**src/rtl/bit_count_pkg.sv**
```systemverilog
// Shared types and constants for the sequential population counter.
// The result width is fixed; only the examined operand width is a parameter.
package bit_count_pkg;

   localparam int DEFAULT_WIDTH = 32;
   localparam int RESULT_W      = 32;

   typedef enum logic [1:0] {
      IDLE = 2'd0,
      BUSY = 2'd1,
      DONE = 2'd2
   } state_t;

endpackage

```
**src/rtl/bit_count.sv**
```systemverilog
// Sequential population counter: captures a WIDTH-bit word on start, examines one
// bit per clock, and presents the count with a registered finish flag.
module bit_count
   import bit_count_pkg::*;
#(
   parameter int WIDTH = DEFAULT_WIDTH
) (
   input  logic                clk,
   input  logic                rst,
   input  logic                start,
   input  logic [WIDTH-1:0]    in,
   output logic                finish,
   output logic [RESULT_W-1:0] bitcount
);

   // A 1-bit operand still needs a 1-bit index register.
   localparam int IDX_W = (WIDTH > 1) ? $clog2(WIDTH) : 1;
   localparam logic [IDX_W-1:0] LAST_IDX = IDX_W'(WIDTH - 1);
   localparam logic [IDX_W-1:0] IDX_ONE  = IDX_W'(1);

   state_t               r_state;
   logic [WIDTH-1:0]     r_shreg;
   logic [IDX_W-1:0]     r_idx;
   logic [RESULT_W-1:0]  r_acc;
   logic                 r_finish;
   logic [RESULT_W-1:0]  r_bitcount;

   state_t               w_next_state;
   logic                 w_accept;
   logic                 w_last;
   logic [RESULT_W-1:0]  w_acc_next;

   assign w_acc_next = r_acc + {{(RESULT_W-1){1'b0}}, r_shreg[0]};

   always_ff @(posedge clk or negedge rst) begin
      if (!rst) begin
         r_state <= IDLE;
      end else begin
         r_state <= w_next_state;
      end
   end

   // start is only honoured when no operation is in flight.
   always_comb begin
      w_next_state = r_state;
      w_accept     = 1'b0;
      w_last       = 1'b0;
      case (r_state)
         IDLE, DONE: begin
            if (start) begin
               w_accept     = 1'b1;
               w_next_state = BUSY;
            end
         end
         BUSY: begin
            if (r_idx == LAST_IDX) begin
               w_last       = 1'b1;
               w_next_state = DONE;
            end
         end
         default: w_next_state = IDLE;
      endcase
   end

   always_ff @(posedge clk or negedge rst) begin
      if (!rst) begin
         r_shreg    <= '0;
         r_idx      <= '0;
         r_acc      <= '0;
         r_finish   <= 1'b0;
         r_bitcount <= '0;
      end else if (w_accept) begin
         r_shreg  <= in;
         r_idx    <= '0;
         r_acc    <= '0;
         r_finish <= 1'b0;
      end else if (r_state == BUSY) begin
         r_shreg <= r_shreg >> 1;
         r_idx   <= r_idx + IDX_ONE;
         r_acc   <= w_acc_next;
         // Output only updates with the complete sum, never partial counts.
         if (w_last) begin
            r_bitcount <= w_acc_next;
            r_finish   <= 1'b1;
         end
      end
   end

   assign finish   = r_finish;
   assign bitcount = r_bitcount;

endmodule

```
**config.mk**
```make
export PLATFORM = asap7
export DESIGN_NAME = bit_count
export DESIGN_NICKNAME = d
export VERILOG_FILES = /design/src/rtl/bit_count_pkg.sv /design/src/rtl/bit_count.sv
export SDC_FILE = /design/constraint.sdc
export NUM_CORES = 1
export LEC_CHECK = 0
export BUFFER_PORTS_ARGS = -buffer_cell BUFx2_ASAP7_75t_R
export CAP_MARGIN = 10
export CORE_ASPECT_RATIO = 1.4
export CORE_UTILIZATION = 25
export CORNER = BC
export DETAILED_ROUTE_END_ITERATION = 12
export HOLD_SLACK_MARGIN = 6.0
export SYNTH_ARGS = -nofsm -noshare
export SYNTH_HDL_FRONTEND = slang
export SYNTH_SLANG_ARGS = --single-unit
```
**constraint.sdc**
```tcl
# times in ps, capacitances in fF
create_clock -name clk -period 410 [get_ports clk]
set_input_delay 41 -clock clk [delete_from_list [all_inputs] [get_ports clk]]
set_output_delay 41 -clock clk [all_outputs]
set_load 5 [all_outputs]
```
* Word-level counts from Yosys, hierarchy flattened *
Cells that the tools add are included.

storage, ports and cells
  register bits = 104
  input bits = 35
  output and inout port bits = 33
  word-level logic and storage cells = 37

cells by class
  add/subtract/negate cells = 2
  eq/ne operators = 5
  multiplexer cells = 16
  bitwise gates (word level) = 1
  reduce and logical (&&, ||, !) cells = 7

operators by type and width
  cell                 count
  $mux 32              4
  $add 32x1->32        1
  $mux 5               2
  $mux 1               7
  $add 5x1->5 const B  1
  $eq 5x5->1 const B   1
  $mux 2               2
  $ne 2x2->1 const B   2
  $pmux 2 s2           1
  $reduce_and 2->1     2
  $reduce_bool 2->1    2
  $reduce_and 3->1     1
  $eq 2x1->1 const B   1
  $eq 2x2->1 const B   1
  $logic_not 2->1      1
  $reduce_or 2->1      1
  $not 1->1            1

* Logic depth before layout (Yosys ltp) *
Gate-level depths: netlist of run 1.

  word-level depth = 6
  mapped depth = 8
  mapped depth without buffers = 5

* Worst setup path after synthesis of run 1 *
OpenSTA, ideal clock, no wires.

  kind = flip-flop to flip-flop
  start = register r_acc[0]
  end = register r_bitcount[10], in the netlist bitcount[10]
  library setup time = 14.8 ps
  arrival time = 203.1 ps
  required time = 395.2 ps
  slack = 192.1 ps
  stages on the path, launching flop included = 7
  buffers on the path = 1
  period minus slack after synthesis = 217.9 ps
  path through = DFFASRHQNx1 > OR4x1 > BUFx3 > OR3x2 > OR2x2 > XOR2x2 > AO21x1

between the ends
  cells in the longest elaborated chain, start to end = 1

ends and longest elaborated chain
  what                      RTL line         text
  start: declaration        bit_count.sv:24  logic [RESULT_W-1:0] r_acc;
  start signal: assignment  bit_count.sv:80  r_acc <= w_acc_next;
  $add 32x1->32             bit_count.sv:33  assign w_acc_next = r_acc + {{(RESULT_W-1){1'b0}}, r_shreg[0]};
  end signal: assignment    bit_count.sv:83  r_bitcount <= w_acc_next;
  end: declaration          bit_count.sv:26  logic [RESULT_W-1:0] r_bitcount;

No other way between the ends.
A chain may end at the register's enable or synchronous reset.

* Worst setup path after layout of run 1 *
  start = register r_shreg[0]
  end = register r_bitcount[25], in the netlist bitcount[25]

between the ends
  cells in the longest elaborated chain, start to end = 1

ends and longest elaborated chain
  what                      RTL line         text
  start: declaration        bit_count.sv:22  logic [WIDTH-1:0] r_shreg;
  start signal: assignment  bit_count.sv:73  r_shreg <= in;
  start signal: assignment  bit_count.sv:78  r_shreg <= r_shreg >> 1;
  $add 32x1->32             bit_count.sv:33

No other way between the ends.

==> results of run 1 <==
-- cell type report --
class	instances	area, um2	share of cell area (%)
sequential	104	39.4	41.8
multi-input combinational	328	33.3	35.3
timing repair buffer	105	7.77	8.24
tie	104	4.55	4.82
tap	154	4.49	4.76
inverter	70	3.06	3.24
clock buffer	11	1.33	1.41
clock inverter	5	0.452	0.479
-- power groups by stage --
stage | logic, mW | clock network [mW] | registers (mW)
after floorplan | 0.625 | 0 | 0.540
after global placement | 0.683 | 0 | 0.555
after detailed placement | 0.687 | 0 | 0.556
after CTS | 0.697 | 0.232 | 0.546
after global routing | 0.728 | 0.243 | 0.553
final | 0.693 | 0.227 | 0.546
-- flip-flops by register name, indices dropped and copies added, names as in the netlist --
name,count
r_idx,5
r_state,2
r_shreg,32
finish,1
r_acc,32
bitcount,32
-- what timing repair did --
action,in CTS,in global routing
hold buffers,34,0
setup buffers,0,0
hold endpoints to repair,33,0
-- worst min path at each step --
stage               slack [ps]          end       from  cells after the start
floorplan                   24  bitcount[0]        rst                      0
global placement            38    r_acc[31]  r_acc[31]                      1
detailed placement          38    r_acc[31]  r_acc[31]                      1
CTS                          8  r_shreg[24]     in[24]                      3
global route                 7  r_shreg[16]     in[16]                      3
finish                      11  r_shreg[24]     in[24]                      3
-- per-layer routing --
layer / track usage [%] / wire (um) / up-vias
M7: 0 / 0 / -
M6: 0 / 0 / 0
M5: 1.48 / 38 / 0
M4: 1.40 / 103 / 34
M3: 11.4 / 883 / 249
M2: 10.9 / 621 / 3110
M1: - / - / 2104
-- synthesized netlist by cell type, types with 10 or more instances --
library cell / count / share of area (%)
OR2x2: 12 / 1.3
AND3x1: 11 / 1.2
OAI21x1: 29 / 4.3
INVx1: 70 / 3.9
DFFASRHQNx1: 104 / 50
NAND2x1: 46 / 5.1
OR3x1: 17 / 1.9
AO21x1: 62 / 6.9
AO32x1: 10 / 1.5
AND2x2: 21 / 2.3
OA21x2: 16 / 2.1
OA211x2: 36 / 5.3
OR4x1: 14 / 1.8
BUFx2: 32 / 3.0
-- critical path: stages (launching register included) --
cell	delay (ps)
DFFASRHQNx1	63
OR4x1	58
OR3x2	52
OR4x2	47
XNOR2x2	24
AO21x2	15
-- cells by family after synthesis --
family | Yosys count
compound gates | 176
simple gates | 144
buf+inv | 107
flops | 104
xor+xnor | 8
other cells | 1
-- through the flow --
stage	util, %	setup slack [ps]
2_1_floorplan	-	192
3_3_place_gp	29.0	142
3_5_place_dp	29.0	140
4_1_cts	30.3	134
5_1_grt	30.3	125
6_report	30.3	131
==> results.cfg, run 1 <==
[floorplanning]
die_area_um2 = 390
core-area_um2 = 311
ios = 68
fp.dieW_um = 17.0
num_rows = 77
start_util_pct = 25.3
die_y_um = 23.0

[timing]
rsz0062_at_grt = no
relSlewSlack_pct = 40.3
fin_skew_ps = 5.99
setup_viol_count_final = 0
drv_slew = 0
fin_hold_ws_ps = 11.1
tns_ps = 0
worst_pin_slew_ps = 191
max_freq_ghz = 3.59
fin_crit_sh_pct = 68.0
fin_crit_ps = 279
final-hold-violation-count = 0

[global_routing]
grt_pass1_vias = 5231
grt_start_max_net_pins = 63
overflow = 0
gr-usage-all-layers_pct = 5.20
grt_pass1_wl_um = 2590

[clock_network]
cts_made_buffers = 9
clkSlewWorstSetupHoldPaths_ps = 24
cts_tree = done
cts-resized-gates = 0
clock_latency_ps = 53
clock-sinks = 104
clk_root_buffer_cell = BUFx4
htree_levels = 3
clockBufferDepth = 2

[setup_path]
setup.worst_path.class = reg -> reg
worst_r2r_endpoint = bitcount[25]
r2r_cells = 5
startpoint = r_shreg[0]
worstPathRequired_ps = 448
worstReg2RegStart = r_shreg[0]
setup.worst_path.end = bitcount[25]
endpoint_kind = register
path_max_fanout = 16
crit_arrival_ps = 316
cp-start-kind = register
rrSetupSlack_ps = 131

[placement]
port_buffers = 67
place.gp.congestion = 0.532
dp_hpwl_um = 1060
place_area_um2 = 90.1
post-place-cells = 831

[cells_and_area]
drive_above_1_share_pct = 30.5
fin_nets = 757
area_growth_pct = 20.1
layout_common_cells = DFFASRHQNx1, TIEHIx1, BUFx2
fin_cells = 881
diodes = 0
finalInstanceArea_um2 = 94.4
fill_cells = 1500

[synthesis]
synth_fa_ha_area_share_pct = 0
synth_compound_area_share_pct = 23.8
synth-xor-area-share_pct = 1.69
ys.warnings.count = 1
synth_comb_area_leader = compound AO/OA/AOI/OAI gates
netlist-cell-type-count = 32
synthFlopType = DFFASRHQNx1
synth_area_per_cell_um2 = 0.146
synth-async-reset-ratio_pct = 100
netlist_area_um2 = 78.6
ys_ff_latch = 104
yosysSeqAreaShare_pct = 50.2
synthSimpleGateAreaFrac_pct = 16.8
syn_inst = 540

[route]
drtAntennaViolNets = 0
viasPerCell = 6.24
drtIter0Drc = 134
drt_first_pass_iters = 4
wl_um = 1650
remaining_drc_errors = 0
vias = 5497
wire_per_inst_um = 1.87

[power]
vdd_drop_max_uv = 3110
switching_share_pct = 39.4
switching_power_uw = 578
power_density_mw_per_mm2 = 15500
cellInternalPower_uw = 889
power_leakage_nw = 42.4
power_mw = 1.47
p_clk_share_pct = 15.5
pwr-share-comb_pct = 47.3
power_frac_seq_pct = 37.2

[run_status]
status = completed

[flow_run]
drv_cap = 0

[hold_path]
min_path_type = in -> reg
No activity file was read; power rests on OpenSTA's default activity.
==> run 2: changes to the inputs <==
--- a/config.mk
+++ b/config.mk
@@ -5,6 +5,7 @@
 export SDC_FILE = /design/constraint.sdc
 export NUM_CORES = 1
 export LEC_CHECK = 0
+export ABC_AREA = 1
 export BUFFER_PORTS_ARGS = -buffer_cell BUFx2_ASAP7_75t_R
 export CAP_MARGIN = 10
 export CORE_ASPECT_RATIO = 1.4
==> constraint.sdc (replaced) <==
# times in ps, capacitances in fF
create_clock -name clk -period 280 [get_ports clk]
set_input_delay 28 -clock clk [delete_from_list [all_inputs] [get_ports clk]]
set_output_delay 28 -clock clk [all_outputs]
set_load 5 [all_outputs]
==> results.cfg, run 2 <==
[timing]
drv_slew = 0
setup_viol_count_final = 0
fin_crit_ps = 249
rsz0062_at_grt = no
worst_pin_slew_ps = 144
relSlewSlack_pct = 55.0
max_freq_ghz = 4.01
fin_crit_sh_pct = 89.0
tns_ps = 0
final-hold-violation-count = 0
setup_ws_ps = 30.9
fin_skew_ps = 3.24

[global_routing]
overflow = 0
m2_usage_pct = 10.8
gr-max-usage-layer = M3
grt_pass1_vias = 5279
grt.m3_usage_pct = 12.1
grt_pass1_wl_um = 2760
gr-usage-all-layers_pct = 5.26
grt_start_max_net_pins = 53
grt_use_m4_pct = 1.07

[setup_path]
cp-start-kind = register
slowest_delay_ps = 54
setup.worst_path.class = reg -> reg
endpoint_kind = register
crit_chain = INVx2, NAND2x2, INVx2, AND3x2, BUFx6f, NOR2x1, AOI21x1
path_max_fanout = 52
crit_arrival_ps = 277
worstPathRequired_ps = 308
worst_r2r_endpoint = bitcount[30]
path_buf_inv = 3
r2r_cells = 7
worstReg2RegStart = r_state[0]
rrSetupSlack_ps = 31
critPathTopFamily = simple AND/OR/NAND/NOR gates
crit_top_cell = INVx2
crit_path_top_delay_cell = DFFASRHQNx1

[synthesis]
ys_ff_latch = 104
synth.area.top_cells = DFFASRHQNx1, NOR2x1, OAI21x1
netlist_area_um2 = 82.2
ys_top_cells_by_count = NOR2x1, DFFASRHQNx1, INVx1
netlist-cell-type-count = 30
synth-async-reset-ratio_pct = 100
yosysTopAreaCell = DFFASRHQNx1
yosysSeqAreaShare_pct = 48.0
synthSimpleGateAreaFrac_pct = 22.1
synth_compound_area_share_pct = 20.5
synthFlopType = DFFASRHQNx1
synth_fa_ha_area_share_pct = 0
synth_area_per_cell_um2 = 0.149
syn_inst = 551
synth-xor-area-share_pct = 2.94
ys.warnings.count = 1
synth.most_common_cell = NOR2x1
synth_comb_area_leader = simple AND/OR/NAND/NOR gates
synth_top_area_share_pct = 48.0

[cells_and_area]
multi_input_area_um2 = 37.4
fill_cells = 1507
diodes = 0
finish.utilization_pct = 30.7
finalInstanceArea_um2 = 100
area_growth_pct = 21.7
regArea_um2 = 39.4
drive_above_1_share_pct = 24.2
layout_common_cells = NOR2x1, DFFASRHQNx1, TIEHIx1
fin_nets = 786
final_common_cell = NOR2x1

[placement]
port_buffers = 67
preCtsSetupSlack_ps = 51.9
place_area_um2 = 95.0
place.gp.congestion = 0.553
dp_hpwl_um = 1250

[clock_network]
clockBufferDepth = 2
cts_made_buffers = 9
cts_tree = done
clk_root_buffer_cell = BUFx8
clkSlewWorstSetupHoldPaths_ps = 16
cts-resized-gates = 0
clock-sinks = 104
cts_setup_buffers = 0
clock_latency_ps = 43
htree_levels = 3

[floorplanning]
start_util_pct = 25.2
num_rows = 79
fp.dieW_um = 17.3
die_area_um2 = 406
die_y_um = 23.5
core-area_um2 = 326
ios = 68

[route]
drtAntennaViolNets = 0
wire_per_inst_um = 1.86
vias = 5428
remaining_drc_errors = 0
wl_um = 1700
drt_first_pass_iters = 4
viasPerCell = 5.94
drtIter0Drc = 157

[run_status]
status = completed

[hold_path]
holdPathStages = 3
hold_end = r_shreg[20]
hp-start = in[20]
min_path_type = in -> reg

[power]
power_density_mw_per_mm2 = 25700
vdd_drop_max_uv = 7240
power_leakage_nw = 41.8

[flow_run]
drv_cap = 0
[run 2: cell count changes after synthesis, sizes merged, moves of 13 or more]
cell   previous run  this run
BUF              37        24
OAI21            29        52
AND2             21         2
OA21             16         3
OA211            36         0
OR4              16         0
AO221             1        31
NOR2              8       114
AO21             65        21
OR3              21         0
[run 2: timing repair]
item / in CTS / in global routing
hold buffers: 34 / 0
endpoints found under the hold margin: 43 / 0
setup endpoints to repair: 0 / 0
[run 2: cell type report]
cell class	instances	share of cell area (%)
tie	104	4.55
inverter	72	3.18
clock inverter	6	0.802
sequential	104	39.4
multi-input combinational	350	37.4
clock buffer	10	1.81
tap	158	4.61
timing repair buffer	110	8.26
[run 2: worst max path at each step]
stage                     startpoint            to  slack (ps)  cells after the start
after floorplan             r_acc[2]  bitcount[12]          92                      6
after global placement    r_state[0]      r_idx[4]          53                      6
after detailed placement  r_state[0]      r_idx[4]          52                      6
after CTS                 r_state[0]      r_idx[0]          48                      6
after global routing      r_state[0]  bitcount[30]          24                      7
final                     r_state[0]  bitcount[30]          31                      7
[run 2: metrics by stage]
| step | power, mW | std cells | hold WS (ps) |
|---|---|---|---|
| after floorplan | 1.99 | 654 | 11.1 |
| after CTS | 2.60 | 914 | 7.62 |
| after global placement | 2.19 | 864 | 38.7 |
| after detailed placement | 2.19 | 864 | 39.0 |
| final | 2.57 | 914 | 9.44 |
| after global routing | 2.69 | 914 | 6.46 |
[run 2: power by group]
group / internal, mW / leakage, nW / total [mW] / switching, mW
logic: 0.455 / 28.5 / 1.16 / 0.706
clock network: 0.187 / 2.07 / 0.400 / 0.214
registers: 0.816 / 11.2 / 1.01 / 0.195
[run 2: cell families after synthesis]
kind of cell / Yosys count
other: 1
flip-flops: 104
buffers and inverters: 96
AND/OR/NAND/NOR: 197
XOR/XNOR: 15
AO/OA/AOI/OAI: 138
[run 2: routing by layer]
layer,vias up,wire [um]
M1,2082,-
M3,233,950
M6,0,7
M7,-,0
M4,51,75
M5,2,47
M2,3060,616
[run 2: worst reg2reg max path, delay by kind of cell, from the launching register on]
family                 cells  stage delay [ps]
AO/OA/AOI/OAI              1               13
AND/OR/NAND/NOR            3              113
flip-flops                 1               54
buffers and inverters      3               54
